===== src/rtl/shape_ctrl_initiator_if.sv =====
// ----------------------------------------------------------------------------
// shape_ctrl_initiator_if
//   Groups the request, control-register and response signals of the shape
//   control initiator.
//
//   Request  : req_valid, req_ready, req_shape[1:0], req_operation[4:0]
//   Register : write, write_data[31:0], read, read_data[31:0]
//   Response : rsp_valid, rsp_ready, rsp_status[1:0]
//   Status   : busy
//
//   master : the initiator itself (drives req_ready, strobes, response, busy)
//   slave  : its environment (drives the request, read_data and rsp_ready)
// ----------------------------------------------------------------------------
interface shape_ctrl_initiator_if;
    logic        req_valid;
    logic        req_ready;
    logic [1:0]  req_shape;
    logic [4:0]  req_operation;
    logic        write;
    logic [31:0] write_data;
    logic        read;
    logic [31:0] read_data;
    logic        rsp_valid;
    logic        rsp_ready;
    logic [1:0]  rsp_status;
    logic        busy;

    modport master (
        input  req_valid, req_shape, req_operation, read_data, rsp_ready,
        output req_ready, write, write_data, read, rsp_valid, rsp_status, busy
    );

    modport slave (
        output req_valid, req_shape, req_operation, read_data, rsp_ready,
        input  req_ready, write, write_data, read, rsp_valid, rsp_status, busy
    );
endinterface


===== src/rtl/shape_ctrl_initiator.sv =====
// ----------------------------------------------------------------------------
// shape_ctrl_initiator
//   Accepts a (shape, operation) request, checks its legality, writes it to a
//   control register and reports the outcome on a valid/ready response.
//   With read-back enabled the register is read after each write and compared
//   against the request; mismatches are retried up to MAX_RETRIES times.
//
//   Parameters : MAX_RETRIES (0..7) re-writes after a read-back mismatch
//   Macro      : SHAPE_CTRL_READBACK_EN enables read-back, retry and MISMATCH.
//                When undefined the block goes WRITE -> RESP, read stays low
//                and read_data is ignored.
//   Ports      : clk   - clock, rising edge
//                rst_n - asynchronous, active-low reset
//                bus   - shape_ctrl_initiator_if.master (request, register
//                        write/read, response, busy)
//   Status     : 00 OK, 01 ILLEGAL, 10 MISMATCH
// ----------------------------------------------------------------------------
module shape_ctrl_initiator #(
    parameter int MAX_RETRIES = 2
) (
    input  logic                          clk,
    input  logic                          rst_n,
    shape_ctrl_initiator_if.master        bus
);

    typedef enum logic [2:0] {IDLE, WRITE, READ, SAMPLE, RESP} state_e;

    localparam logic [1:0] ST_OK       = 2'b00;
    localparam logic [1:0] ST_ILLEGAL  = 2'b01;
    localparam logic [1:0] ST_MISMATCH = 2'b10;

    state_e     state_q, state_d;
    logic [1:0] shape_q, shape_d;
    logic [4:0] op_q, op_d;
    logic [1:0] status_q, status_d;
    logic       accept;

`ifdef SHAPE_CTRL_READBACK_EN
    localparam logic [2:0] MAX_R = 3'(MAX_RETRIES);
    logic [2:0] retry_q, retry_d;
    logic       match;
`else
    logic       unused_read_data;
`endif

    function automatic logic shape_legal(input logic [1:0] s);
        return (s == 2'b01) || (s == 2'b10);
    endfunction

    function automatic logic op_legal(input logic [4:0] op);
        logic ok;
        case (op[4:3])
            2'b00:   ok = (op[2:0] <= 3'd1);
            2'b01:   ok = (op[2:0] == 3'd0);
            2'b10:   ok = (op[2:0] <= 3'd1);
            default: ok = 1'b0;
        endcase
        return ok;
    endfunction

    // Class-00 operations pair with any shape; other classes must name the shape.
    function automatic logic req_legal(input logic [1:0] s, input logic [4:0] op);
        return shape_legal(s) && op_legal(op) && ((op[4:3] == 2'b00) || (op[4:3] == s));
    endfunction

    // req_ready is gated by rst_n so it reads low while reset is held.
    assign bus.req_ready  = rst_n && (state_q == IDLE);
    assign accept         = bus.req_valid && bus.req_ready;
    assign bus.write      = (state_q == WRITE);
    assign bus.write_data = (state_q == WRITE) ? {14'd0, shape_q, 11'd0, op_q} : 32'd0;
    assign bus.rsp_valid  = (state_q == RESP);
    assign bus.rsp_status = (state_q == RESP) ? status_q : 2'b00;
    assign bus.busy       = (state_q != IDLE);

`ifdef SHAPE_CTRL_READBACK_EN
    assign bus.read = (state_q == READ);
    // read_data is valid in SAMPLE, the cycle after the read strobe.
    assign match    = (bus.read_data[17:16] == shape_q) && (bus.read_data[4:0] == op_q);
`else
    assign bus.read         = 1'b0;
    assign unused_read_data = ^bus.read_data;
`endif

    always_ff @(posedge clk or negedge rst_n) begin
        if (!rst_n) begin
            state_q  <= IDLE;
            shape_q  <= 2'b00;
            op_q     <= 5'b00000;
            status_q <= ST_OK;
`ifdef SHAPE_CTRL_READBACK_EN
            retry_q  <= 3'd0;
`endif
        end else begin
            state_q  <= state_d;
            shape_q  <= shape_d;
            op_q     <= op_d;
            status_q <= status_d;
`ifdef SHAPE_CTRL_READBACK_EN
            retry_q  <= retry_d;
`endif
        end
    end

    always_comb begin
        state_d  = state_q;
        shape_d  = shape_q;
        op_d     = op_q;
        status_d = status_q;
`ifdef SHAPE_CTRL_READBACK_EN
        retry_d  = retry_q;
`endif
        case (state_q)
            IDLE: begin
                if (accept) begin
                    shape_d = bus.req_shape;
                    op_d    = bus.req_operation;
                    if (req_legal(bus.req_shape, bus.req_operation)) begin
                        state_d = WRITE;
`ifdef SHAPE_CTRL_READBACK_EN
                        retry_d = 3'd0;
`endif
                    end else begin
                        state_d  = RESP;
                        status_d = ST_ILLEGAL;
                    end
                end
            end
            WRITE: begin
`ifdef SHAPE_CTRL_READBACK_EN
                state_d = READ;
`else
                state_d  = RESP;
                status_d = ST_OK;
`endif
            end
`ifdef SHAPE_CTRL_READBACK_EN
            READ: state_d = SAMPLE;
            SAMPLE: begin
                if (match) begin
                    state_d  = RESP;
                    status_d = ST_OK;
                end else if (retry_q < MAX_R) begin
                    retry_d = retry_q + 3'd1;
                    state_d = WRITE;
                end else begin
                    state_d  = RESP;
                    status_d = ST_MISMATCH;
                end
            end
`endif
            RESP: begin
                if (bus.rsp_ready) state_d = IDLE;
            end
            default: state_d = IDLE;
        endcase
    end

endmodule


===== src/flat_wrapper.sv =====
// flat-port wrapper written by rule: the top's interface ports become plain ports
module shape_ctrl_initiator_flat 
#(
    parameter int MAX_RETRIES = 2
)
  (clk, rst_n, bus_req_valid, bus_req_shape, bus_req_operation, bus_read_data, bus_rsp_ready, bus_req_ready, bus_write, bus_write_data, bus_read, bus_rsp_valid, bus_rsp_status, bus_busy);
  shape_ctrl_initiator_if bus_i ();
  input  logic clk;
  input  logic rst_n;
  input wire logic [$bits(bus_i.req_valid)-1:0] bus_req_valid;
  input wire logic [$bits(bus_i.req_shape)-1:0] bus_req_shape;
  input wire logic [$bits(bus_i.req_operation)-1:0] bus_req_operation;
  input wire logic [$bits(bus_i.read_data)-1:0] bus_read_data;
  input wire logic [$bits(bus_i.rsp_ready)-1:0] bus_rsp_ready;
  output wire logic [$bits(bus_i.req_ready)-1:0] bus_req_ready;
  output wire logic [$bits(bus_i.write)-1:0] bus_write;
  output wire logic [$bits(bus_i.write_data)-1:0] bus_write_data;
  output wire logic [$bits(bus_i.read)-1:0] bus_read;
  output wire logic [$bits(bus_i.rsp_valid)-1:0] bus_rsp_valid;
  output wire logic [$bits(bus_i.rsp_status)-1:0] bus_rsp_status;
  output wire logic [$bits(bus_i.busy)-1:0] bus_busy;
  assign bus_i.req_valid = bus_req_valid;
  assign bus_i.req_shape = bus_req_shape;
  assign bus_i.req_operation = bus_req_operation;
  assign bus_i.read_data = bus_read_data;
  assign bus_i.rsp_ready = bus_rsp_ready;
  assign bus_req_ready = bus_i.req_ready;
  assign bus_write = bus_i.write;
  assign bus_write_data = bus_i.write_data;
  assign bus_read = bus_i.read;
  assign bus_rsp_valid = bus_i.rsp_valid;
  assign bus_rsp_status = bus_i.rsp_status;
  assign bus_busy = bus_i.busy;
  shape_ctrl_initiator #(.MAX_RETRIES(MAX_RETRIES)) u_core (.clk(clk), .rst_n(rst_n), .bus(bus_i));
endmodule

===== config.mk =====
export PLATFORM = ihp-sg13g2
export DESIGN_NAME = shape_ctrl_initiator_flat
export DESIGN_NICKNAME = d
export VERILOG_FILES = /design/src/rtl/shape_ctrl_initiator_if.sv /design/src/rtl/shape_ctrl_initiator.sv /design/src/flat_wrapper.sv
export SDC_FILE = /design/constraint.sdc
export NUM_CORES = 1
export LEC_CHECK = 0
export ABC_AREA = 1
export BUFFER_PORTS_ARGS = -buffer_cell sg13g2_buf_1
export CORE_AREA = 18 18 87 90
export DETAILED_ROUTE_END_ITERATION = 12
export DIE_AREA = 0 0 105 108
export REMOVE_ABC_BUFFERS = 1
export SLEW_MARGIN = 20
export SYNTH_ARGS = -nofsm -noshare
export SYNTH_HDL_FRONTEND = slang
export SYNTH_SLANG_ARGS = --single-unit

===== constraint.sdc =====
create_clock -name clk -period 1.6 [get_ports clk]
set_input_delay 0.16 -clock clk [delete_from_list [all_inputs] [get_ports clk]]
set_output_delay 0.16 -clock clk [all_outputs]
set_load 0.005 [all_outputs]

# Word level (Yosys, flattened, before mapping)
# Index checks and enable logic that the tools add are counted.
# op_classes
shifts	0
n_mul	0
eq_ne	10
n_mux	12
n_bitwise	0
n_addsub	0
div_mod_pow	0
reduce_logical	15
order_cmp	1
# ops
operator	count
2-to-1 mux 18 bit	1
2-to-1 mux 3 bit	3
case mux 3 bit (3 select lines)	1
zero test 3 bit	2
2-to-1 mux 2 bit	3
equality test 2 x 1 -> 1 bit, second input constant	2
equality test 2 bit, second input constant	2
logical AND 1 bit	4
inequality test 2 bit, second input constant	2
case mux 2 bit (2 select lines)	1
AND reduction 2 bit	2
equality test 3 x 1 -> 1 bit, second input constant	1
equality test 3 bit, second input constant	1
<= comparator 3 x 1 -> 1 bit, second input constant	1
AND reduction 3 bit	1
nonzero test 3 bit	1
equality test 2 bit	1
zero test 2 bit	1
logical OR 1 bit	2
2-to-1 mux 1 bit	2
inequality test 2 x 1 -> 1 bit, second input constant	1
case mux 1 bit (2 select lines)	1
nonzero test 2 bit	1
OR reduction 2 bit	1
# totals
mem_bits_ro	0
ramBits	0
latchBits	0
memories	0
regBits	12
output_inout_bits	39

# Longest topological paths before layout
# Gate-level depths: netlist of run 1.
# depth
depth_word	10
ltp_mapped	7
depth_no_buf	7

# Least setup slack after synthesis of run 1
# OpenSTA, ideal clock, no wires.
# synth_timing
kind	reg2reg
from	register u_core.state_q[0]
to	register u_core.status_q[0]
setup_slack_ns	0.904
period_less_slack_ns	0.696
arrival_ns	0.577
path_buffers	1
t_required_ns	1.481
stages_incl_launch_ff	8
path_cell_list	dfrbpq_1 > nor2_2 > nand3_1 > buf_4 > nand2_2 > nand2_2 > nand2_2 > nand2_1
# synth_between
elab_chain_len	5
# synth_rtl
element	line	source
from (decl)	shape_ctrl_initiator.sv:32	state_e state_q, state_d;
from (signal assigned)	shape_ctrl_initiator.sv:94	state_q <= state_d;
zero test 3 bit	shape_ctrl_initiator.sv:67, shape_ctrl_initiator.sv:112	
logical AND 1 bit	shape_ctrl_initiator.sv:67	assign bus.req_ready = rst_n && (state_q == IDLE);
logical AND 1 bit	shape_ctrl_initiator.sv:68	assign accept = bus.req_valid && bus.req_ready;
inequality test 2 x 1 -> 1 bit (no line)	-	
AND reduction 3 bit (no line)	-	
to (signal assigned)	shape_ctrl_initiator.sv:97	status_q <= status_d;
to (decl)	shape_ctrl_initiator.sv:35	logic [1:0] status_q, status_d;
# Several ways; a longest one is shown, not always the timed one.
# A chain may end at the register's enable or synchronous reset.

# Final worst setup path of run 1
# layout_timing
from	register u_core.state_q[0]
to	output port bus_write_data[3]
# layout_between
elab_chain_len	2
# layout_rtl
element	line	source
equality test 3 x 1 -> 1 bit	shape_ctrl_initiator.sv:70	assign bus.write_data = (state_q == WRITE) ? {14'd0, shape_q, 11'd0, op_q} : 32'd0;
2-to-1 mux 18 bit	shape_ctrl_initiator.sv:70	
to (decl)	flat_wrapper.sv:17	output wire logic [$bits(bus_i.write_data)-1:0] bus_write_data;
# No other way between the ends.

==> flow_summary.ini, run 1 <==
[outcome]
outcome = completed

[power_and_ir_drop]
p_leak_nw = 210
pwr-share-seq_pct = 69.8
netSwitchingPower_w = 0.000104
power_density_nw_per_um2 = 447
intPower_w = 0.000484
switching_share_pct = 17.7
ir_worst_vdd_mv = 1.56
clkPwrFrac_pct = 14.7
p_comb_share_pct = 15.6

[sta]
fin_tns_setup_ns = 0
slew_violations = 0
rsz0062_at_grt = false
worst_slack_ns = 0.599
skew_ns = 0.00292
max_freq_ghz = 0.999
timing.slew.headroom_pct = 90.7
setup_viol = 0
hold_violations = 0
fin_crit_ns = 1.00
timing.hold.ws_ns = 0.185
period_share_pct = 62.5
drv_fanout = 0
tightest_slew_ns = 0.233

[die]
die_w_um = 105
die_y_um = 108
initial_core_util_pct = 24.2
pin_count = 82
n_tap_cell = 0
rows = 18
die-area_um2 = 11300
core-area_um2 = 4670

[finish]
fin_util_pct = 28.2
final_cells = 109
multi_input_area_um2 = 388
regArea_um2 = 490
final_nets = 154
fillerInstances = 338
synthToLayoutAreaGrowth_pct = 16.6
drive_above_1_share_pct = 8.26
diodes = 0

[critical_path]
cpMostUsedCell = buf_1
required_ns = 1.44
worstPathCellList = inv_1 -> nor2_2 -> inv_4 -> buf_1 -> nor2b_1 -> buf_1
cp_max_fo = 5
crit_arrival_ns = 0.84
slowest_stage = dfrbpq_1
setup.worst_path.class = reg -> out
cpPeakStageDelay_ns = 0.21
cp-start-kind = register
cp-end-kind = primary output

[place]
gp_congestion = 0.504
hpwl_um = 2160
dp.cells = 106
port-buffer-count = 22
place_ws_ns = 0.515

[grt]
grt_use_metal3_pct = 4.31
busiest_layer = Metal2
grt_pass1_vias = 508
grt_use_total_pct = 3.03
grt_use_metal2_pct = 8.22
grt_overflow = 0
grtUsagemetal4_pct = 0
grt_max_degree = 8
grt_pass1_wl_um = 3660
antenna_found_initial = 0

[logic_synthesis]
yosys_warnings = 1
ys_seq_area_share_pct = 43.4
yosysTopAreaCell = dfrbpq_1
synthFlopType = dfrbpq_1
netlist_area_um2 = 1130
synth-compound-area-share_pct = 1.61
synth.distinct_cells = 16
synthXorXnorAreaFrac_pct = 0
synth_seq_cells = 10
yosysMostFrequentCell = buf_1
synth.mux.area_fraction_pct = 8.04
synth_top_area_share_pct = 43.4
syn_area_per_cell_um2 = 13.6
synth_common_cells = buf_1, nor2b_1, dfrbpq_1
syn_inst = 83
synth_simple_gate_area_share_pct = 24.8
synth_comb_area_leader = simple AND/OR/NAND/NOR gates
netlist_top_cells_area = dfrbpq_1, buf_1, nor2b_1

[route]
routedWlPerCell_um = 22.2
via_per_inst = 4.15
detail-route-antenna-nets = 0
drc = 0
via_count = 452
drt_iter0_markers = 8
drt_pass1_iterations = 4
wl_um = 2420

[clocking]
ctsHtreeMaxLevel = 1
cts_setup_buffers = 0
hold_buffers = 0
numCtsBuffers = 3
cts_resized = 0
root_buffer = buf_2
cts_sinks = 10
cts_tree = built
cts_buffer_depth = 2
clk_latency_ns = 0.16
clkSlewWorstSetupHoldPaths_ns = 0.06

[hold_path]
min_path_type = in -> reg

[run]
max-cap-violations = 0
state kept, by name, indices dropped and copies added (netlist names):
name             flops
u_core.op_q          5
u_core.shape_q       2
u_core.state_q       2
u_core.status_q      1
layout make-up:
type	count	share of cell area, %
flip-flops and latches	10	37.2
multi-input cells	39	29.5
tie cells	27	14.9
repair buffers	25	13.8
inverters	5	2.48
clock buffers	3	2.07
path summary, 6_finish.rpt:
path / from / end / slack, ns / cells after the start
min in group asynchronous: rst_n / u_core.state_q[0]$_DFFE_PN0P_ / 0.30 / 1
setup reg to reg: u_core.state_q[2]$_DFFE_PN0P_ / u_core.shape_q[0]$_DFFE_PN0P_ / 0.63 / 4
setup / recovery: u_core.state_q[0]$_DFFE_PN0P_ / bus_write_data[3] / 0.60 / 6
hold / removal: bus_rsp_ready / u_core.state_q[2]$_DFFE_PN0P_ / 0.18 / 3
hold reg to reg: u_core.shape_q[1]$_DFFE_PN0P_ / u_core.shape_q[1]$_DFFE_PN0P_ / 0.30 / 2
max in group asynchronous: rst_n / u_core.shape_q[0]$_DFFE_PN0P_ / 1.06 / 2
per-layer routing:
metal	up-vias	wire [um]
Metal5	-	0
Metal4	0	2
Metal3	2	976
Metal2	190	1440
Metal1	260	-
worst max-delay path: cells and delay by family, from the launching register on:
family,cells,cell delay [ns]
simple gates,2,0.16
buf+inv,4,0.31
flops,1,0.21
placed cells by master, fill, tap and decap left out:
cell / count
tielo: 27
buf_1: 25
nor2b_1: 11
dfrbpq_1: 10
nand2_1: 9
mux2_1: 5
inv_1: 4
nand3_1: 3
nand2_2: 3
buf_2: 3
nor2_2: 2
nor2_1: 2
o21ai_1: 2
inv_4: 1
and2_1: 1
nand2b_1: 1
power by group through the flow:
stage | registers, W | logic (W) | clock network, W
detailed placement | 0.000416 | 0.0000900 | 0
finish | 0.000411 | 0.0000916 | 0.0000865
global route | 0.000413 | 0.000103 | 0.000102
global placement | 0.000415 | 0.0000885 | 0
CTS | 0.000411 | 0.0000905 | 0.0000900
floorplan | 0.000411 | 0.0000652 | 0
kinds of logic (layout without fill, tap and decap cells):
group / count (synthesis) / after routing
DFF: 10 / 10
AOI/OAI and AO/OA: 2 / 2
muxes: 5 / 5
and+or+nand+nor: 32 / 32
buffers and inverters: 33 / 33
other: 1 / 27
stage by stage:
stage | total power [W] | cell area [um2]
2_1_floorplan | 0.000476 | 1110
4_1_cts | 0.000592 | 1320
6_report | 0.000589 | 1320
3_5_place_dp | 0.000506 | 1290
5_1_grt | 0.000619 | 1320
3_3_place_gp | 0.000503 | 1290
Power figures use the tool's default switching activity.
==> inputs of run 2 (changes only) <==
Clock period 1.6 ns to 1 ns, I/O delays scaled along.
==> run 2 against run 1 <==
Net effect:
- worst hold slack got worse by 0.074 ns
- clock skew increased by 0.0021 ns
- non-clock buffer count increased by 2
- utilization increased by 0.39 points
- via count decreased by 3.1%
- wire length increased by 0.58%
- critical endpoint is now bus_write_data[1]
==> flow_summary.ini, run 2 (synthesis gave the netlist of run 1 again) <==
[route]
drc = 0
routedWlPerCell_um = 21.9
drt_iter0_markers = 17
wl_metal3_um = 949
wl_um = 2430
drt_pass1_iterations = 4
via_per_inst = 3.95
wl_metal2_um = 1480
routed.top_layer = Metal4
detail-route-antenna-nets = 0
via_count = 438
wl_metal4_um = 3

[die]
die-area_um2 = 11300
initial_core_util_pct = 24.2
die_w_um = 105
core-area_um2 = 4670
die_y_um = 108
pin_count = 82
rows = 18
n_tap_cell = 0

[run]
max-cap-violations = 0

[place]
port-buffer-count = 22
place_ws_ns = 0.141
hpwl_um = 2180
place_area_um2 = 1300
gp_congestion = 0.496

[clocking]
clk_latency_ns = 0.17
numCtsBuffers = 3
cts_sinks = 10
ctsHtreeMaxLevel = 1
cts_buffer_depth = 2
root_buffer = buf_2
cts_tree = built
clkSlewWorstSetupHoldPaths_ns = 0.06
hold_buffers = 0

[finish]
final_nets = 156
largest_register = u_core.op_q
drive_above_1_share_pct = 9.91
reg.largest.list = u_core.op_q x5, u_core.shape_q x2, u_core.state_q x2
final_cell_mix = tielo, buf_1, nor2b_1
final_common_cell = tielo
diodes = 0
synthToLayoutAreaGrowth_pct = 18.2
fin_util_pct = 28.6
finish.instance_area_um2 = 1330
largest_reg_flops = 5

[critical_path]
crit_arrival_ns = 0.79
setup.worst_path.class = reg -> out
cp-end-kind = primary output
required_ns = 0.90
cp-start-kind = register
r2r_cells = 7
cp_max_fo = 6
r2r_end = u_core.status_q[0]$_DFFE_PN0P_
reg2reg_slack_ns = 0.14
r2r_start = u_core.state_q[0]$_DFFE_PN0P_

[sta]
tightest_slew_ns = 0.182
max_freq_ghz = 1.12
setup_viol = 0
skew_ns = 0.00499
slew_violations = 0
timing.hold.ws_ns = 0.111
fin_crit_ns = 0.891
fin_tns_setup_ns = 0
period_share_pct = 89.1
timing.slew.headroom_pct = 92.8
rsz0062_at_grt = false
worst_slack_ns = 0.109
drv_fanout = 0
hold_violations = 0

[grt]
grt_overflow = 0
grt_max_degree = 9
grt_use_total_pct = 2.99
antenna_found_initial = 0
grt_pass1_vias = 457
grt_pass1_wl_um = 3560

[hold_path]
min_path_type = in -> reg
min_to = u_core.state_q[2]$_DFFE_PN0P_
hold_path.startpoint = bus_rsp_ready
whs_path_depth = 3

[power_and_ir_drop]
power_density_nw_per_um2 = 711
ir_worst_vdd_mv = 2.58
p_leak_nw = 209

[outcome]
outcome = completed
## run 2: changes by cell type in the layout (fill, tap and decap cells not counted), sizes merged
cell,before,now
buf,28,30
## run 2: metal layers
metal   track usage, %  vias to the layer above
Metal1               -                      265
Metal3            4.02                        4
Metal5               0                        -
Metal2            8.39                      169
Metal4               0                        0
## run 2: repair_timing
| action | CTS | global route |
|---|---|---|
| setup buffers | 0 | 0 |
| hold endpoints to repair | 0 | 0 |
| setup endpoints to repair | 0 | 4 |
| gates resized for setup | 0 | 2 |
## run 2: metrics by stage
step / total power [W] / cells
2_1_floorplan: 0.000762 / 81
3_3_place_gp: 0.000808 / 108
3_5_place_dp: 0.000812 / 108
4_1_cts: 0.000950 / 111
5_1_grt: 0.000990 / 111
6_report: 0.000949 / 111
## run 2: report_power, final
part,internal [W],switching [W]
clock,0.0000597,0.0000837
sequential,0.000632,0.0000253
combinational,0.0000851,0.0000629
total,0.000777,0.000172
## run 2: worst max path at each step
| stage | slack [ns] | cells past startpoint | start | endpoint |
|---|---|---|---|---|
| global placement | 0.14 | 7 | u_core.state_q[0]$_DFFE_PN0P_ | u_core.status_q[0]$_DFFE_PN0P_ |
| global route | 0.003 | 6 | u_core.state_q[0]$_DFFE_PN0P_ | bus_write_data[4] |
| floorplan | 0.11 | 6 | u_core.state_q[0]$_DFFE_PN0P_ | u_core.status_q[0]$_DFFE_PN0P_ |
| CTS | 0.05 | 6 | u_core.state_q[0]$_DFFE_PN0P_ | bus_write_data[2] |
| finish | 0.11 | 6 | u_core.state_q[0]$_DFFE_PN0P_ | bus_write_data[1] |
| detailed placement | 0.14 | 7 | u_core.state_q[0]$_DFFE_PN0P_ | u_core.status_q[0]$_DFFE_PN0P_ |
## run 2: worst max-delay path, stage by stage (launching register included)
cell and delay (ns):
dfrbpq_2 0.21, inv_1 0.05, nor2_2 0.09, inv_4 0.05, buf_2 0.09, nor2b_1 0.05
buf_1 0.08
## run 2: final cells by class
cell class	count	area (um2)
inverters	5	32.7
repair buffers	27	198
flip-flops and latches	10	492
clock buffers	3	27.2
multi-input cells	39	388
tie cells	27	196
fillers	341	3340
==> inputs of run 3 (changes only) <==
Settings changed: CELL_PAD_IN_SITES_DETAIL_PLACEMENT set to 1, CELL_PAD_IN_SITES_GLOBAL_PLACEMENT set to 2, CORE_AREA 18 18 87 90 to 18 18 88 119, DIE_AREA 0 0 105 108 to 0 0 106 137, PLACE_DENSITY_LB_ADDON set to 0.1.
==> run 3 against run 2 <==
Net effect:
- register-to-register slack got worse by 0.02 ns
- critical path depth did not move
- combinational power is essentially flat
- die area is 28% higher
- global-route usage fell by 0.20 points
- count of clock-buffer cells in the layout is the same
- final cell count grew 0.90%
- worst hold slack better by 0.0058 ns
- wire length is 17% higher
- sequential cell count stayed put
- clock power increased by 35%
- largest cell class unchanged
==> flow_summary.ini, run 3 (synthesis gave the netlist of run 1 again) <==
[route]
detail-route-antenna-nets = 0
drt_iter0_markers = 13
wl_metal4_um = 0
drc = 0
drt_pass1_iterations = 2
wl_um = 2850
via_per_inst = 4.21
wl_metal3_um = 1410
wl_metal2_um = 1440
routedWlPerCell_um = 25.4
via_count = 471

[power_and_ir_drop]
power_density_nw_per_um2 = 739
p_leak_nw = 331
ir_worst_vdd_mv = 1.98

[finish]
largest_reg_flops = 5
final_nets = 157
largest_register = u_core.op_q
diodes = 0
final_common_cell = tielo
drive_above_1_share_pct = 11.6
reg.largest.list = u_core.op_q x5, u_core.shape_q x2, u_core.state_q x2
fillerInstances = 554
synthToLayoutAreaGrowth_pct = 20.6
final_cells = 112
final_cell_mix = tielo, buf_1, nor2b_1

[critical_path]
crit_arrival_ns = 0.79
crit_family = buffers and inverters
slowest_stage = dfrbpq_2
required_ns = 0.90
r2r_end = u_core.shape_q[1]$_DFFE_PN0P_
r2r_start = u_core.state_q[2]$_DFFE_PN0P_
cpMostUsedCell = buf_2
reg2reg_slack_ns = 0.12
cp_max_fo = 6
cp-start-kind = register
r2r_cells = 6
crit_buf_inv = 4
cpPeakStageDelay_ns = 0.20
cp-end-kind = primary output
setup.worst_path.class = reg -> out
worstPathCellList = inv_2 -> nor2_2 -> inv_4 -> buf_2 -> nor2b_1 -> buf_2

[clocking]
cts_tree = built
cts_buffer_depth = 2
numCtsBuffers = 3
ctsHtreeMaxLevel = 1
clk_latency_ns = 0.17
cts_sinks = 10
root_buffer = buf_4
clkSlewWorstSetupHoldPaths_ns = 0.04

[sta]
fin_tns_setup_ns = 0
period_share_pct = 88.8
fin_crit_ns = 0.888
hold_violations = 0
slew_violations = 0
skew_ns = 0.00150
drv_fanout = 0
rsz0062_at_grt = false
timing.slew.headroom_pct = 91.5
max_freq_ghz = 1.13
setup_viol = 0
tightest_slew_ns = 0.212

[place]
dp.cells = 108
hpwl_um = 2520
gp_congestion = 0.547
port-buffer-count = 22

[hold_path]
min_path_type = in -> reg
min_to = u_core.op_q[4]$_DFFE_PN0P_
whs_path_depth = 3
hold_path.startpoint = bus_req_operation[4]

[outcome]
outcome = completed

[die]
initial_core_util_pct = 16.5
die_w_um = 106
pin_count = 82
n_tap_cell = 0
die-area_um2 = 14500
rows = 26
die_y_um = 137
core-area_um2 = 6840

[grt]
grt_max_degree = 8
grt_overflow = 0
grt_pass1_vias = 551
antenna_found_initial = 0
grt_pass1_wl_um = 4150
grt_use_total_pct = 2.79

[run]
max-cap-violations = 0
-- run 3: changes by cell type in the layout (fill, tap and decap cells not counted) --
cell   change
buf_4      +3
buf_2      -2
inv_1      -1
inv_2      +1
-- run 3: metal layers --
metal / GRT usage (%) / share of wire, % / up-vias
Metal1: - / - / 268
Metal4: 0 / 0 / 0
Metal5: 0 / 0 / -
Metal2: 6.73 / 51 / 203
Metal3: 4.60 / 49 / 0
-- run 3: final cells by class --
type / count / area [um2] / area share, %
Timing Repair Buffer: 28 / 207 / 15.2
Sequential cell: 10 / 492 / 36.1
Multi-Input combinational cell: 39 / 388 / 28.5
Tie cell: 27 / 196 / 14.4
Inverter: 5 / 34.5 / 2.53
Clock buffer: 3 / 43.5 / 3.20
-- run 3: worst max path at each step --
stage                                              from                             end  cells past startpoint
final                     u_core.state_q[0]$_DFFE_PN0P_               bus_write_data[1]                      6
after global routing      u_core.state_q[0]$_DFFE_PN0P_               bus_write_data[1]                      6
after CTS                 u_core.state_q[0]$_DFFE_PN0P_              bus_write_data[17]                      6
after detailed placement  u_core.state_q[2]$_DFFE_PN0P_   u_core.shape_q[1]$_DFFE_PN0P_                      6
after global placement    u_core.state_q[2]$_DFFE_PN0P_   u_core.shape_q[1]$_DFFE_PN0P_                      6
after floorplan           u_core.state_q[0]$_DFFE_PN0P_  u_core.status_q[0]$_DFFE_PN0P_                      6
-- run 3: stage by stage --
step                      total power [W]  instance area, um2  hold WS (ns)  setup slack, ns  util (%)
final                             0.00101                1360         0.117            0.112      19.9
after global routing              0.00105                1360         0.125           0.0181      19.9
after CTS                         0.00101                1350         0.117           0.0221      19.7
after detailed placement         0.000814                1300         0.284            0.114      19.0
after global placement           0.000812                1300         0.282            0.114      19.0
after floorplan                  0.000762                1110         0.197            0.108         -
-- run 3: worst register-to-register path, delay by kind of cell (launching register included) --
family,cells,stage delay [ns]
AND/OR/NAND/NOR,3,0.14
flip-flops,1,0.21
AO/OA/AOI/OAI,1,0.04
buffers and inverters,2,0.36
-- run 3: where the power goes --
| part | total, W | switching (W) | internal [W] |
|---|---|---|---|
| combinational | 0.000151 | 0.0000655 | 0.0000853 |
| sequential | 0.000659 | 0.0000247 | 0.000634 |
| clock | 0.000195 | 0.0000849 | 0.000110 |
-- run 3: timing repair --
item                                    CTS  global route
setup buffers                             0             1
hold buffers                              0             0
resized for setup                         0             4
endpoints found under the setup margin    0             4
